File: src/rtl/mips_pkg.sv
// Shared MIPS constants: memory geometry defaults used by the loader and the
// fetch-side memory, plus the instruction-memory loader state type.
package mips_pkg;

  localparam int MEM_WIDTH_DEFAULT  = 8;
  localparam int WORD_WIDTH_DEFAULT = 32;
  localparam int MEM_DEPTH_DEFAULT  = 1024;
  localparam int ADDR_SIZE_DEFAULT  = 32;

  localparam int BYTES_PER_WORD = 4;
  localparam int IDX_WIDTH      = $clog2(BYTES_PER_WORD);

  typedef enum logic [1:0] {
    IDLE,
    WAIT_WORD,
    WRITE,
    DONE
  } imem_ld_state_t;

endpackage

File: src/rtl/imem_loader_word_byte_serializer.sv
// Picks one byte of an instruction word, MSB first, so the big-endian
// layout expected by the fetch path is defined only here.
module word_byte_serializer
  import mips_pkg::*;
#(
  parameter int MEM_WIDTH  = MEM_WIDTH_DEFAULT,
  parameter int WORD_WIDTH = WORD_WIDTH_DEFAULT
) (
  input  logic [WORD_WIDTH-1:0] word_i,
  input  logic [IDX_WIDTH-1:0]  idx_i,
  output logic [MEM_WIDTH-1:0]  byte_o
);

  logic [WORD_WIDTH-1:0] shifted;

  // Shift the selected byte up to the top so index 0 yields the MSB.
  always_comb begin
    shifted = word_i << (MEM_WIDTH * idx_i);
    byte_o  = shifted[WORD_WIDTH-1 -: MEM_WIDTH];
  end

endmodule

File: src/rtl/imem_loader.sv
// Streams 32-bit instruction words into the byte-wide instruction memory,
// big-endian, while stalling the CPU. Optional IMEM_LOADER_CHECKSUM_EN adds a running XOR.
module imem_loader
  import mips_pkg::*;
#(
  parameter int MEM_WIDTH  = MEM_WIDTH_DEFAULT,
  parameter int WORD_WIDTH = WORD_WIDTH_DEFAULT,
  parameter int MEM_DEPTH  = MEM_DEPTH_DEFAULT,
  parameter int ADDR_SIZE  = ADDR_SIZE_DEFAULT
) (
  input  logic                  clk,
  input  logic                  rst,
  input  logic                  start,
  input  logic [ADDR_SIZE-1:0]  base_addr,
  input  logic [ADDR_SIZE-1:0]  word_count,
  input  logic                  in_valid,
  input  logic [WORD_WIDTH-1:0] in_word,
  output logic                  in_ready,
  output logic                  mem_we,
  output logic [ADDR_SIZE-1:0]  mem_addr,
  output logic [MEM_WIDTH-1:0]  mem_wdata,
  output logic                  cpu_hold,
  output logic                  done,
  output logic                  wrap_err
`ifdef IMEM_LOADER_CHECKSUM_EN
  ,
  output logic [WORD_WIDTH-1:0] checksum
`endif
);

  localparam logic [ADDR_SIZE-1:0] ADDR_MASK  = ADDR_SIZE'(MEM_DEPTH - 1);
  localparam logic [ADDR_SIZE-1:0] DEPTH_LIM  = ADDR_SIZE'(MEM_DEPTH);
  localparam logic [IDX_WIDTH-1:0] LAST_IDX   = IDX_WIDTH'(BYTES_PER_WORD - 1);

  imem_ld_state_t        state_q, state_d;
  logic [ADDR_SIZE-1:0]  ptr_q, ptr_d;
  logic [ADDR_SIZE-1:0]  remaining_q, remaining_d;
  logic [IDX_WIDTH-1:0]  idx_q, idx_d;
  logic [WORD_WIDTH-1:0] word_q, word_d;
  logic                  start_acc;

  logic                  in_ready_q, in_ready_d;
  logic                  mem_we_q, mem_we_d;
  logic [ADDR_SIZE-1:0]  mem_addr_q, mem_addr_d;
  logic [MEM_WIDTH-1:0]  mem_wdata_q, mem_wdata_d;
  logic                  cpu_hold_q, cpu_hold_d;
  logic                  done_q, done_d;
  logic                  wrap_err_q, wrap_err_d;
  logic [MEM_WIDTH-1:0]  byte_next;

  // Outputs are registered from next-state values, so they line up with the state they describe.
  word_byte_serializer #(
    .MEM_WIDTH  (MEM_WIDTH),
    .WORD_WIDTH (WORD_WIDTH)
  ) u_serializer (
    .word_i (word_d),
    .idx_i  (idx_d),
    .byte_o (byte_next)
  );

  always_ff @(posedge clk or posedge rst) begin
    if (rst) begin
      state_q     <= IDLE;
      ptr_q       <= '0;
      remaining_q <= '0;
      idx_q       <= '0;
      word_q      <= '0;
      in_ready_q  <= 1'b0;
      mem_we_q    <= 1'b0;
      mem_addr_q  <= '0;
      mem_wdata_q <= '0;
      cpu_hold_q  <= 1'b0;
      done_q      <= 1'b0;
      wrap_err_q  <= 1'b0;
    end else begin
      state_q     <= state_d;
      ptr_q       <= ptr_d;
      remaining_q <= remaining_d;
      idx_q       <= idx_d;
      word_q      <= word_d;
      in_ready_q  <= in_ready_d;
      mem_we_q    <= mem_we_d;
      mem_addr_q  <= mem_addr_d;
      mem_wdata_q <= mem_wdata_d;
      cpu_hold_q  <= cpu_hold_d;
      done_q      <= done_d;
      wrap_err_q  <= wrap_err_d;
    end
  end

  always_comb begin
    state_d     = state_q;
    ptr_d       = ptr_q;
    remaining_d = remaining_q;
    idx_d       = idx_q;
    word_d      = word_q;
    start_acc   = 1'b0;
    case (state_q)
      IDLE: begin
        if (start) begin
          start_acc   = 1'b1;
          ptr_d       = base_addr;
          remaining_d = word_count;
          state_d     = (word_count == '0) ? DONE : WAIT_WORD;
        end
      end
      WAIT_WORD: begin
        if (in_valid) begin
          word_d  = in_word;
          idx_d   = '0;
          state_d = WRITE;
        end
      end
      WRITE: begin
        ptr_d = ptr_q + ADDR_SIZE'(1);
        idx_d = idx_q + IDX_WIDTH'(1);
        if (idx_q == LAST_IDX) begin
          remaining_d = remaining_q - ADDR_SIZE'(1);
          state_d     = (remaining_q == ADDR_SIZE'(1)) ? DONE : WAIT_WORD;
        end
      end
      DONE:    state_d = IDLE;
      default: state_d = IDLE;
    endcase
  end

  // The wrap flag is judged on the unreduced pointer of the byte about to be written.
  always_comb begin
    in_ready_d  = (state_d == WAIT_WORD);
    mem_we_d    = (state_d == WRITE);
    mem_addr_d  = mem_we_d ? (ptr_d & ADDR_MASK) : '0;
    mem_wdata_d = mem_we_d ? byte_next : '0;
    cpu_hold_d  = (state_d != IDLE);
    done_d      = (state_d == DONE);
    wrap_err_d  = start_acc ? 1'b0 : (wrap_err_q | (mem_we_d && (ptr_d >= DEPTH_LIM)));
  end

  assign in_ready  = in_ready_q;
  assign mem_we    = mem_we_q;
  assign mem_addr  = mem_addr_q;
  assign mem_wdata = mem_wdata_q;
  assign cpu_hold  = cpu_hold_q;
  assign done      = done_q;
  assign wrap_err  = wrap_err_q;

`ifdef IMEM_LOADER_CHECKSUM_EN
  logic [WORD_WIDTH-1:0] checksum_q, checksum_d;

  always_comb begin
    checksum_d = checksum_q;
    if (start_acc) begin
      checksum_d = '0;
    end else if (state_q == WAIT_WORD && in_valid) begin
      checksum_d = checksum_q ^ in_word;
    end
  end

  always_ff @(posedge clk or posedge rst) begin
    if (rst) begin
      checksum_q <= '0;
    end else begin
      checksum_q <= checksum_d;
    end
  end

  assign checksum = checksum_q;
`endif

endmodule

File: config.mk
export PLATFORM = asap7
export DESIGN_NAME = imem_loader
export DESIGN_NICKNAME = d
export VERILOG_FILES = /design/src/rtl/mips_pkg.sv /design/src/rtl/imem_loader_word_byte_serializer.sv /design/src/rtl/imem_loader.sv
export SDC_FILE = /design/constraint.sdc
export NUM_CORES = 1
export LEC_CHECK = 0
export BUFFER_PORTS_ARGS = -buffer_cell BUFx2_ASAP7_75t_R
export CAP_MARGIN = 20
export CORE_MARGIN = 1
export CORE_UTILIZATION = 35
export CORNER = BC
export CTS_BUF_LIST = BUFx8_ASAP7_75t_R BUFx16f_ASAP7_75t_R
export DETAILED_ROUTE_END_ITERATION = 12
export HOLD_SLACK_MARGIN = 3.0
export PLACE_DENSITY = 0.57
export SLEW_MARGIN = 20
export SYNTH_ARGS = -nofsm -noshare
export SYNTH_HDL_FRONTEND = slang
export SYNTH_HIERARCHICAL = 1
export SYNTH_MINIMUM_KEEP_SIZE = 0
export SYNTH_SLANG_ARGS = --single-unit
File: constraint.sdc
# times in ps, capacitances in fF
create_clock -name clk -period 660 [get_ports clk]
set_clock_uncertainty 15 [all_clocks]
set_input_delay 165 -clock clk [delete_from_list [all_inputs] [get_ports clk]]
set_output_delay 165 -clock clk [all_outputs]
set_load 0.5 [all_outputs]
Word level (Yosys, flattened, before mapping)
Index checks and enable logic that the tools add are counted.
{"block": "word_totals", "reg_bits": 145, "latchBits": 0, "ram_bits": 0, "romBits": 0, "inputBits": 100, "out_inout_bits": 45, "word_cells": 54, "memories": 0}
{"block": "op_classes", "addsub": 3, "n_mul": 0, "div_mod_pow": 0, "magnitude_cmp": 1, "n_eq_ne": 10, "n_shift": 1, "mux": 20, "bitwise_logic": 1, "reduce_logical": 6}
{"cell": "2-to-1 mux 32 bit", "n": 5}
{"cell": "case mux 32 bit (2 select lines)", "n": 2}
{"cell": "adder 32 x 1 -> 32 bit, second input constant", "n": 1}
{"cell": "equality test 32 x 1 -> 1 bit, second input constant", "n": 1}
{"cell": "greater-or-equal comparator 32 x 11 -> 1 bit, second input constant", "n": 1}
{"cell": "zero test 32 bit", "n": 1}
{"cell": "<< shifter 32 x 5 -> 32 bit", "n": 1}
{"cell": "subtractor 32 x 1 -> 32 bit, second input constant", "n": 1}
{"cell": "2-to-1 mux 2 bit", "n": 6}
{"cell": "equality test 2 bit, second input constant", "n": 5}
{"cell": "2-to-1 mux 10 bit", "n": 1}
{"cell": "2-to-1 mux 8 bit", "n": 1}
{"cell": "case mux 2 bit (4 select lines)", "n": 1}
{"cell": "equality test 2 x 1 -> 1 bit, second input constant", "n": 2}
{"cell": "!= test 2 bit, second input constant", "n": 2}
{"cell": "case mux 2 bit (2 select lines)", "n": 1}
{"cell": "nonzero test 2 bit", "n": 2}
{"cell": "2-to-1 mux 1 bit", "n": 3}
{"cell": "AND reduction 3 bit", "n": 1}
{"cell": "adder 2 x 1 -> 2 bit, second input constant", "n": 1}
{"cell": "zero test 2 bit", "n": 1}
{"cell": "logical AND 1 bit", "n": 1}
{"cell": "OR 1 bit", "n": 1}

Logic depth before layout (Yosys ltp)
Gate-level depths: netlist (run 1).
{"block": "logic_depth", "ltp_word": 8, "mapped_depth": 12, "depth_no_buf": 8}

Cells and area by module
The synthesis (run 1) kept the hierarchy.
{"mod": "imem_loader", "n_inst": 1, "cells_each": 737, "area_per_inst_um2": 103.168, "seq_area_each_um2": 46.627}
{"mod": "word_byte_serializer", "n_inst": 1, "cells_each": 60, "area_per_inst_um2": 5.482, "seq_area_each_um2": 0.000}

Least setup slack after synthesis (run 1)
Ideal clock, no wire load.
{"block": "synth_path", "kind": "input port to flip-flop", "startpoint": "in start", "endpoint": "reg wrap_err_q, in the netlist wrap_err", "setup_ps": 6.8, "arrival_ps": 329.7, "t_required_ps": 638.2, "path_slack_ps": 308.4, "stages": 9, "n_path_buf": 1, "cell_sequence": "AND3x1 BUFx2 NAND2x1 OA21x2 OA21x2 AND3x1 AND5x1 AND5x1 OAI22x1"}
{"block": "synth_between", "elab_chain_cells": 6, "elab_cells_between_ends": 11, "classes_between": "1 x order compare; 1 x eq/ne; 7 x mux; 1 x bitwise; 1 x reduce/logical"}
{"element": "start: declaration", "line": "imem_loader.sv:13", "rtl": "input logic start,"}
{"element": "2-to-1 mux 32 bit / 2-to-1 mux 2 bit (equally long branches)", "line": "imem_loader.sv:100", "rtl": "if (start) begin"}
{"element": "case mux 32 bit (2 select lines) / case mux 2 bit (4 select lines) (equally long branches)", "line": "imem_loader.sv:98", "rtl": "case (state_q)"}
{"element": "greater-or-equal comparator 32 x 11 -> 1 bit / equality test 2 bit (equally long branches)", "line": "imem_loader.sv:135, imem_loader.sv:130"}
{"element": "logical AND 1 bit", "line": "imem_loader.sv:135", "rtl": "wrap_err_d = start_acc ? 1'b0 : (wrap_err_q | (mem_we_d && (ptr_d >= DEPTH_LIM)));"}
{"element": "OR 1 bit", "line": "imem_loader.sv:135"}
{"element": "2-to-1 mux 1 bit (*)", "line": "imem_loader.sv:135"}
{"element": "via wrap_err_d", "line": "imem_loader.sv:48", "rtl": "logic wrap_err_q, wrap_err_d;"}
{"element": "end signal: assignment", "line": "imem_loader.sv:87", "rtl": "wrap_err_q <= wrap_err_d;"}
{"element": "end: declaration", "line": "imem_loader.sv:48"}
The timed path passes the listed nets; every way through them passes the cells marked *.
A chain may end at the register's enable or synchronous reset.

Worst setup path in the final report (run 1)
{"block": "layout_path", "startpoint": "reg state_q[1]", "endpoint": "reg mem_wdata_q[4], in the netlist mem_wdata[4]"}
{"block": "layout_between", "elab_chain_cells": 4, "elab_cells_between_ends": 13, "classes_between": "4 x eq/ne; 1 x shift; 7 x mux; 1 x reduce/logical"}
{"element": "start: declaration", "line": "imem_loader.sv:35", "rtl": "imem_ld_state_t state_q, state_d;"}
{"element": "start signal: assignment", "line": "imem_loader.sv:76", "rtl": "state_q <= state_d;"}
{"element": "equality test 2 bit / equality test 2 x 1 -> 1 bit (equally long branches)", "line": "imem_loader.sv:98"}
{"element": "case mux 2 bit (2 select lines) (*)", "line": "imem_loader.sv:98"}
{"element": "via idx_d[1]", "line": "imem_loader.sv:38", "rtl": "logic [IDX_WIDTH-1:0] idx_q, idx_d;"}
{"element": "<< shifter 32 x 5 -> 32 bit (*)", "line": "imem_loader_word_byte_serializer.sv:18", "rtl": "shifted = word_i << (MEM_WIDTH * idx_i);"}
{"element": "via byte_next[4]", "line": "imem_loader.sv:49", "rtl": "logic [MEM_WIDTH-1:0] byte_next;"}
{"element": "2-to-1 mux 8 bit (*)", "line": "imem_loader.sv:132", "rtl": "mem_wdata_d = mem_we_d ? byte_next : '0;"}
{"element": "via mem_wdata_d[4]", "line": "imem_loader.sv:45", "rtl": "logic [MEM_WIDTH-1:0] mem_wdata_q, mem_wdata_d;"}
{"element": "end signal: assignment", "line": "imem_loader.sv:84", "rtl": "mem_wdata_q <= mem_wdata_d;"}
{"element": "end: declaration", "line": "imem_loader.sv:45"}
Marks and branches as above.

==> results of run 1 <==
-- worst max-delay path: stages (launching register included) --
cell and delay [ps]:
DFFASRHQNx1 81, INVx1 65, NAND2x2 53, BUFx3 50, OAI21x1 14, OA21x2 46, NAND2x1 23, OA211x2 25
NOR2x2 8, AND2x2 15
-- worst min path at each step --
stage / endpoint / start
5_1_grt: remaining_q[15] / remaining_q[15]
4_1_cts: remaining_q[15] / remaining_q[15]
3_5_place_dp: remaining_q[15] / remaining_q[15]
3_3_place_gp: remaining_q[15] / remaining_q[15]
6_report: remaining_q[15] / remaining_q[15]
2_1_floorplan: remaining_q[15] / remaining_q[15]
-- sequential cells by signal, indices dropped and copies added, names as in the netlist --
| name | count |
|---|---|
| mem_addr | 10 |
| state_q | 2 |
| mem_we | 1 |
| wrap_err | 1 |
| remaining_q | 32 |
| ptr_q | 32 |
| mem_wdata | 8 |
| idx_q | 2 |
| done | 1 |
| word_q | 32 |
| in_ready | 1 |
| cpu_hold | 1 |
-- stage by stage --
| step | hold WS [ps] | cell area, um2 | cells | worst slack, ps | utilization, % |
|---|---|---|---|---|---|
| 2_1_floorplan | 20.8 | 115 | 940 | 252 | - |
| 3_3_place_gp | 22.1 | 122 | 1124 | 229 | 40.4 |
| 3_5_place_dp | 22.4 | 123 | 1126 | 229 | 40.6 |
| 4_1_cts | 22.7 | 129 | 1156 | 228 | 42.7 |
| 5_1_grt | 24.2 | 129 | 1156 | 208 | 42.7 |
| 6_report | 22.5 | 129 | 1156 | 222 | 42.7 |
-- layout make-up --
cell class	count	share of cell area (%)
timing repair buffer	128	7.64
clock buffer	19	4.37
tap	128	2.88
inverter	98	3.34
tie	145	4.90
clock inverter	11	0.530
multi-input combinational	504	40.3
sequential	123	36.0
-- Yosys cell counts (all sizes together) --
library cell	count	share of area (%)
AND5	6	0.64
NOR3	5	0.86
OR4	21	2.0
OR3	22	1.8
AND3	33	2.7
AO22	9	1.1
NAND3	2	0.30
DFFASRHQN	123	43
AND4	20	1.9
OA31	2	0.40
AOI21	21	2.3
AOI22	8	1.1
NOR2	60	5.2
AO221	5	0.67
AO32	8	0.86
OAI22	12	1.6
AOI211	1	0.16
OA21	30	2.8
TIELO	1	0.040
AND2	42	3.4
XNOR2	1	0.16
NAND2	38	3.1
OA211	24	2.6
AO31	2	0.43
TIEHI	1	0.040
AO21	88	7.1
BUF	70	5.1
OR5	11	1.2
OAI21	14	1.5
INV	98	3.9
OR2	12	0.97
OA222	1	0.16
AOI221	6	1.1
-- metal layers --
metal / part of all wire, % / wire [um] / vias to the layer above / track usage, %
M1: - / - / 3047 / -
M2: 41 / 1070 / 4593 / 19.9
M3: 46 / 1200 / 440 / 15.2
M4: 8.8 / 231 / 94 / 2.62
M5: 4.2 / 109 / 0 / 2.67
M6: 0 / 0 / 0 / 0
M7: 0 / 0 / - / 0
-- power by group --
| group | internal, mW | switching, mW |
|---|---|---|
| Clock | 0.252 | 0.137 |
| Sequential | 0.463 | 0.137 |
| Combinational | 0.389 | 0.427 |
-- logic make-up (layout without fill, tap and decap cells) --
family / after synthesis / in the layout
AOI/OAI and AO/OA: 231 / 231
xor gates and xnor gates: 1 / 1
buffers and inverters: 168 / 256
DFF: 123 / 123
other: 2 / 145
and+or+nand+nor: 272 / 272
==> results.md, run 1 <==
### Run status
- finished clean — status

### Floorplanning
- 385 um2 — die area
- 64 — Cell Rows
- 35.8% — effective utilization at floorplan
- 19.6 um — width of the die
- 19.6 um — y dimension of the die
- 303 um2 — placeable core area
- 145 — num ports

### Setup path
- register — kind of capture point of the worst setup path
- 60 — Max FO, Critical Path
- state_q[1] — Critical Path Start
- register — element type at the critical path start
- 222 ps — R2R setup slack
- mem_wdata[4] — reg-to-reg critical path endpoint
- mem_wdata[4] — endpoint of the worst setup timing path
- state_q[1] — startpoint of the lowest-slack register-to-register path
- 9 — R2R depth
- 476 ps — worst path arrival time
- 697 ps — Required @ worst endpoint
- reg -> reg — type of the worst setup path

### Cells and area
- 46.6 um2 — Sequential Area
- 27.6% — fraction of layout instances using a drive strength above 1
- 19.1% — P&R area growth vs syn
- 0 — total inserted antenna cells
- DFFASRHQNx1 (123), TIEHIx1 (123), BUFx2 (122), INVx1 (100), AO21x1 (87) — most used cells in the layout excluding fill and tap cells
- 52.1 um2 — area of the multi-input gates
- 1636 — number of fill cells
- 1117 — number of nets in the layout

### Placed design
- 0.563 — weighted congestion at the end of routability-driven global placement
- 1.89 mm — placed wire-length estimate after detailed placement
- 122 — count of buffers from port buffering

### GRT
- 3.98 mm — wire length of the first global-routing pass
- 0 — grt ovf
- 7590 — via count of the first global-routing pass
- 61 — largest net degree at the start of global routing
- 8.22% — All-Layer GR Usage

### STA
- 66.4% — final cycle utilization of the critical path
- 187 ps — slew of the pin with the lowest slew margin
- 0 — Final Max Slew Viols
- 438 ps — time the worst path needs with I/O delays and setup
- 2280 MHz — maximum frequency from static timing analysis
- false — RSZ-0062 raised after global routing
- 0 — setup violators final
- 0 ps — Setup TNS Final
- 41.5% — Slew Limit Headroom
- 0 — final count of hold timing violations

### CTS
- 2 — largest buffer count on any clock path
- 4 — H-tree levels
- done — TritonCTS clock tree
- 123 — clock sink total
- 0 — post-cts gate resize count
- 0 — # hold bufs at CTS
- 9 ps — register clock-pin slew on the reported worst setup and hold paths
- 65 ps — clock network latency to the later pin of the worst-skew pair
- 17 — Inserted Clock Buffers
- BUFx8 — root buffer selected by CTS
- 0 — number of setup buffers added after CTS

### Synth
- 0.161% — xor/xnor cell area share of the yosys netlist
- 797 — cell count after synthesis
- 0.136 um2 — per-instance average area after synthesis
- 109 um2 — total standard cell area after synthesis
- 33 — number of synthesis warnings
- 41 — distinct cell type count after synthesis
- 0% — Adder-Cell Fraction of Synth Area
- 123 — total of flip-flops plus latches after synthesis
- 42.9% — share of synthesized area occupied by flip-flops and latches
- 23.9% — simple-gate share of the synthesized area
- 23.8% — share of the synthesized area in compound gates (AO/OA/AOI/OAI)
- simple AND/OR/NAND/NOR gates — combinational family with the most area after synthesis

### Drt
- 7.07 — Via density
- 2.62 mm — final WL
- 2.26 um — average detailed-routed wire length per instance
- 0 — remaining design rule violation count
- 8174 — Vias
- 184 — number of DRC violations after detailed-routing iteration 0
- 0 — residual antenna-violating net count after detailed routing
- 4 — number of detailed-routing iterations run before antenna repair

### Flow run
- 0 — Max-cap violations

### Power
- 13900 mW/mm2 — areal power density over the cells
- 1.80 mW — Power Total
- 4.14 mV — Worst VDD drop
- 60.5 nW — Leakage

### Min path
- reg -> reg — type of the worst min-delay path
- 1 — worst hold stages

Power figures use the tool's default switching activity.
==> run 2: changes to the inputs <==
==> constraint.sdc (replaced) <==
# times in ps, capacitances in fF
create_clock -name clk -period 425 [get_ports clk]
set_clock_uncertainty 15 [all_clocks]
set_input_delay 106.25 -clock clk [delete_from_list [all_inputs] [get_ports clk]]
set_output_delay 106.25 -clock clk [all_outputs]
set_load 0.5 [all_outputs]
==> results.md, run 2 (synthesis gave the netlist of run 1 again) <==
### STA
- 0 ps — Setup TNS Final
- 81.2% — final cycle utilization of the critical path
- false — RSZ-0062 raised after global routing
- 0 — setup violators final
- 155 ps — slew of the pin with the lowest slew margin
- 51.7% — Slew Limit Headroom
- 79.8 ps — final setup margin
- 0 — final count of hold timing violations
- 2900 MHz — maximum frequency from static timing analysis
- 345 ps — time the worst path needs with I/O delays and setup
- 0 — Final Max Slew Viols

### CTS
- 4 — H-tree levels
- 17 — Inserted Clock Buffers
- 0 — # hold bufs at CTS
- 0 — number of setup buffers added after CTS
- done — TritonCTS clock tree
- 0 — post-cts gate resize count
- 2 — largest buffer count on any clock path
- BUFx8 — root buffer selected by CTS
- 10 ps — register clock-pin slew on the reported worst setup and hold paths
- 123 — clock sink total
- 59 ps — clock network latency to the later pin of the worst-skew pair

### GRT
- 3.94 mm — wire length of the first global-routing pass
- 8.13% — All-Layer GR Usage
- 0 — grt ovf
- 7426 — via count of the first global-routing pass
- 59 — largest net degree at the start of global routing

### Drt
- 2.58 mm — final WL
- 194 — number of DRC violations after detailed-routing iteration 0
- 1.07 mm — M2 routed wirelength after detailed routing
- 0 — residual antenna-violating net count after detailed routing
- M5 — uppermost layer routed
- 225 um — routed wire length on M4
- 7.01 — Via density
- 8149 — Vias
- 0 — remaining design rule violation count
- 1.19 mm — M3 wire length
- 3 — number of detailed-routing iterations run before antenna repair
- 2.22 um — average detailed-routed wire length per instance

### Cells and area
- 1122 — number of nets in the layout
- 19.4% — P&R area growth vs syn
- 0 — total inserted antenna cells
- ptr_q (32), remaining_q (32), word_q (32) — registers with the most flip-flops
- 1599 — number of fill cells
- 28.3% — fraction of layout instances using a drive strength above 1
- 1163 — number of non-filler instances in the completed layout
- DFFASRHQNx1 (123), TIEHIx1 (123), BUFx2 (122), INVx1 (98), AO21x1 (87) — most used cells in the layout excluding fill and tap cells

### Min path
- remaining_q[15] — Hold Path Origin
- 1 — worst hold stages
- reg -> reg — type of the worst min-delay path

### Floorplanning
- 35.8% — effective utilization at floorplan
- 19.6 um — y dimension of the die
- 145 — num ports
- 385 um2 — die area
- 19.6 um — width of the die
- 64 — Cell Rows
- 303 um2 — placeable core area

### Setup path
- 380 ps — worst path arrival time
- 0 — sum of buffers and inverters on the critical path
- 8 — CP Depth
- 460 ps — Required @ worst endpoint
- reg -> reg — type of the worst setup path
- 8 — R2R depth
- 80 ps — R2R setup slack
- OR5x1, OR3x1, OR4x2, NAND3x1, AND3x1, AND4x1, AND5x1, OAI22x1 — worst-path cell chain
- register — kind of capture point of the worst setup path
- ptr_q[0] — startpoint of the lowest-slack register-to-register path
- simple AND/OR/NAND/NOR gates — Crit path max-delay family
- 65 ps — Worst path max stage delay
- register — element type at the critical path start
- OR5x1 — CP max-delay cell
- 12 — Max FO, Critical Path
- ptr_q[0] — Critical Path Start

### Power
- 7.13 mV — Worst VDD drop
- 21600 mW/mm2 — areal power density over the cells
- 60.7 nW — Leakage
- 2.80 mW — Power Total

### Placed design
- 1.87 mm — placed wire-length estimate after detailed placement
- 122 — count of buffers from port buffering
- 84.7 ps — Post-Place Setup Slack
- 0.573 — weighted congestion at the end of routability-driven global placement
- 1131 — Cell Count Post-Placement

### Run status
- finished clean — status

### Flow run
- 0 — Max-cap violations

run 2: final timing paths:
| check | end |
|---|---|
| worst max-delay path | wrap_err |
| worst min-delay path | remaining_q[15] |
| worst max register to register | wrap_err |
| worst min register to register | remaining_q[15] |
| max in group asynchronous | ptr_q[25] |
| min in group asynchronous | remaining_q[17] |
run 2: area by class of cell:
| cell class | count | area [um2] | area share (%) |
|---|---|---|---|
| multi-input cells | 504 | 52.1 | 40.2 |
| flip-flops and latches | 123 | 46.6 | 35.9 |
| tie cells | 145 | 6.34 | 4.89 |
| clock buffers | 19 | 5.66 | 4.36 |
| well taps | 128 | 3.73 | 2.88 |
| repair buffers | 133 | 9.97 | 7.69 |
| clock inverters | 13 | 0.919 | 0.708 |
| inverters | 98 | 4.32 | 3.33 |
run 2: worst reg2reg max path, delay by kind of cell (launching register included):
family             cells  stage delay (ps)
AOI/OAI and AO/OA      1                9
DFF                    1               57
and+or+nand+nor        7              256
run 2: where the power goes:
group	leakage [nW]	switching [mW]	internal, mW
clock network	6.28	0.222	0.392
registers	13.9	0.195	0.718
logic	40.5	0.679	0.599
total	60.7	1.10	1.71
run 2: stage by stage:
stage	hold WS, ps	cell area [um2]	util [%]
3_5_place_dp	22.2	123	40.6
4_1_cts	22.4	130	42.8
5_1_grt	24.0	130	42.8
3_3_place_gp	22.1	123	40.6
2_1_floorplan	20.8	115	-
6_report	22.4	130	42.8
run 2: metal layers:
| metal | up-vias | track usage (%) |
|---|---|---|
| M1 | 3060 | - |
| M6 | 0 | 0 |
| M3 | 457 | 15.1 |
| M5 | 0 | 2.37 |
| M4 | 88 | 2.73 |
| M2 | 4544 | 19.8 |
| M7 | - | 0 |
==> run 3: changes to the inputs <==
--- a/config.mk
+++ b/config.mk
@@ -5,6 +5,7 @@
 export SDC_FILE = /design/constraint.sdc
 export NUM_CORES = 1
 export LEC_CHECK = 0
+export ABC_AREA = 1
 export BUFFER_PORTS_ARGS = -buffer_cell BUFx2_ASAP7_75t_R
 export CAP_MARGIN = 20
 export CORE_MARGIN = 1
@@ -13,7 +14,7 @@
 export CTS_BUF_LIST = BUFx8_ASAP7_75t_R BUFx16f_ASAP7_75t_R
 export DETAILED_ROUTE_END_ITERATION = 12
 export HOLD_SLACK_MARGIN = 3.0
-export PLACE_DENSITY = 0.57
+export PLACE_DENSITY = 0.56
 export SLEW_MARGIN = 20
 export SYNTH_ARGS = -nofsm -noshare
 export SYNTH_HDL_FRONTEND = slang
==> constraint.sdc (replaced) <==
# times in ps, capacitances in fF
create_clock -name clk -period 336 [get_ports clk]
set_clock_uncertainty 15 [all_clocks]
set_input_delay 84 -clock clk [delete_from_list [all_inputs] [get_ports clk]]
set_output_delay 84 -clock clk [all_outputs]
set_load 0.5 [all_outputs]
==> results.md, run 3 <==
### Drt
- 0 — residual antenna-violating net count after detailed routing
- 6.51 — Via density
- 149 — number of DRC violations after detailed-routing iteration 0
- 2.68 mm — final WL
- 2.07 um — average detailed-routed wire length per instance
- 3 — number of detailed-routing iterations run before antenna repair
- 8415 — Vias
- 0 — remaining design rule violation count

### Cells and area
- 1247 — number of nets in the layout
- INVx1 (142), NAND2x1 (132), DFFASRHQNx1 (123), TIEHIx1 (123), BUFx2 (122) — most used cells in the layout excluding fill and tap cells
- 25.1% — fraction of layout instances using a drive strength above 1
- INVx1 — leading cell type in the layout, fill and taps excluded
- ptr_q (32), remaining_q (32), word_q (32) — registers with the most flip-flops
- 0 — total inserted antenna cells
- 42.3% — fraction of the core area covered by cells at the end of the flow
- 19.0% — P&R area growth vs syn

### Floorplanning
- 20.3 um — width of the die
- 145 — num ports
- 67 — Cell Rows
- 412 um2 — die area
- 330 um2 — placeable core area
- 20.3 um — y dimension of the die
- 35.5% — effective utilization at floorplan

### GRT
- 8.05% — All-Layer GR Usage
- 0 — grt ovf
- 65 — largest net degree at the start of global routing
- 7944 — via count of the first global-routing pass
- 4.13 mm — wire length of the first global-routing pass

### Power
- 3.74 mW — Power Total
- 67.1 nW — Leakage
- 8.10 mV — Worst VDD drop
- 26800 mW/mm2 — areal power density over the cells

### Min path
- in -> async — type of the worst min-delay path

### CTS
- 0 — post-cts gate resize count
- 4 — H-tree levels
- BUFx8 — root buffer selected by CTS
- done — TritonCTS clock tree
- 17 — Inserted Clock Buffers
- 11 ps — register clock-pin slew on the reported worst setup and hold paths
- 0 — number of setup buffers added after CTS
- 2 — largest buffer count on any clock path
- 0 — # hold bufs at CTS
- 123 — clock sink total
- 61 ps — clock network latency to the later pin of the worst-skew pair

### Setup path
- mem_wdata[4] — reg-to-reg critical path endpoint
- DFFASRHQNx1 — CP max-delay cell
- state_q[1] — startpoint of the lowest-slack register-to-register path
- 57 ps — Worst path max stage delay
- 64 — Max FO, Critical Path
- 46 ps — R2R setup slack
- 10 — R2R depth
- 364 ps — Required @ worst endpoint
- register — kind of capture point of the worst setup path
- INVx1, NOR2x1, NAND2x2, BUFx6f, OA21x2, INVx1, AOI21x1, NAND2x1, NAND2x1, AND2x2 — worst-path cell chain
- reg -> reg — type of the worst setup path
- 318 ps — worst path arrival time
- register — element type at the critical path start

### Synth
- DFFASRHQNx1 (40%), NAND2x1 (9.9%), NOR2x1 (6.0%) — largest cells by area after synthesis
- 39.7% — share of synthesized area occupied by flip-flops and latches
- 39.7% — top cell type's share of synthesized area
- INVx1 — most common cell in the synthesized netlist
- 123 — total of flip-flops plus latches after synthesis
- 33 — number of synthesis warnings
- 41 — distinct cell type count after synthesis
- INVx1 (143), NAND2x1 (133), DFFASRHQNx1 (123) — most instantiated cells after synthesis
- 100% — share of flip-flops with an asynchronous set or reset after synthesis
- 0.129 um2 — per-instance average area after synthesis
- 117 um2 — total standard cell area after synthesis
- DFFASRHQNx1 — cell type with the highest aggregate area in the netlist
- DFFASRHQNx1 — most used flip-flop cell after synthesis
- 909 — cell count after synthesis

### Placed design
- 2.02 mm — placed wire-length estimate after detailed placement
- 122 — count of buffers from port buffering
- 0.552 — weighted congestion at the end of routability-driven global placement

### STA
- 86.2% — final cycle utilization of the critical path
- 59.5% — Slew Limit Headroom
- 0 — Final Max Slew Viols
- 3450 MHz — maximum frequency from static timing analysis
- 0 — final count of hold timing violations
- 130 ps — slew of the pin with the lowest slew margin
- 290 ps — time the worst path needs with I/O delays and setup
- 0 ps — Setup TNS Final
- 0 — setup violators final
- false — RSZ-0062 raised after global routing

### Run status
- finished clean — status

### Flow run
- 0 — Max-cap violations

==> run 3: changes by cell type in the layout (fill, tap and decap cells not counted), moves of 14 or more <==
cell,change
NAND2x1,+95
OA211x2,-24
OR3x1,-21
NOR2x1,+27
AND4x1,-17
OAI21x1,+27
INVx1,+44
AOI21x1,+24
AO21x1,-33
OA21x2,+14
==> run 3: cell families after synthesis <==
| logic type | after synthesis | synth area share [%] |
|---|---|---|
| AND/OR/NAND/NOR | 334 | 27.2 |
| AO/OA/AOI/OAI | 238 | 22.6 |
| buffers and inverters | 210 | 10.1 |
| flip-flops | 123 | 39.7 |
| XOR/XNOR | 2 | 0.286 |
| other | 2 | 0.0746 |
==> run 3: layer usage <==
| metal | GRT usage [%] | vias to the layer above | routed length, um |
|---|---|---|---|
| M1 | - | 3241 | - |
| M2 | 18.6 | 4657 | 1080 |
| M6 | 0 | 0 | 0 |
| M7 | 0 | - | 0 |
| M4 | 2.80 | 100 | 225 |
| M5 | 2.52 | 0 | 101 |
| M3 | 15.6 | 417 | 1270 |
==> run 3: how the worst max path moves through the flow <==
stage | from | endpoint | slack [ps] | cells past startpoint
6_report | state_q[1] | mem_wdata[4] | 46 | 10
3_3_place_gp | start | wrap_err | 37 | 10
2_1_floorplan | rst | cpu_hold | 9 | 1
3_5_place_dp | start | wrap_err | 37 | 10
4_1_cts | ptr_q[0] | wrap_err | 47 | 11
5_1_grt | state_q[1] | mem_wdata[5] | 36 | 11
==> run 3: area by class of cell <==
type                            count  area, um2
Clock buffer                       17       5.31
Multi-Input combinational cell    574       58.8
Clock inverter                     14       1.39
Fill cell                        1792        191
Inverter                          148       6.63
Tie cell                          145       6.34
Timing Repair Buffer              138       10.6
Sequential cell                   123       46.6
Tap cell                          134       3.91
==> run 3: report_power, final <==
| part | total [mW] | internal [mW] | switching [mW] |
|---|---|---|---|
| registers | 1.16 | 0.919 | 0.238 |
| clock network | 0.772 | 0.478 | 0.295 |
| logic | 1.81 | 0.776 | 1.04 |
==> run 3: worst max-delay path: cells and delay by family (launching register included) <==
kind	cells	cell delay (ps)
AO/OA/AOI/OAI	2	39
buffers and inverters	3	72
flip-flops	1	57
AND/OR/NAND/NOR	5	69
==> run 3: per-stage QoR <==
step / setup slack [ps] / area (um2) / std cells / hold WS [ps]
2_1_floorplan: 8.66 / 124 / 1052 / 21.6
3_3_place_gp: 37.0 / 133 / 1262 / 24.0
3_5_place_dp: 37.0 / 133 / 1262 / 24.5
4_1_cts: 46.8 / 140 / 1293 / 15.0
5_1_grt: 36.0 / 140 / 1293 / 19.3
6_report: 46.4 / 140 / 1293 / 21.4
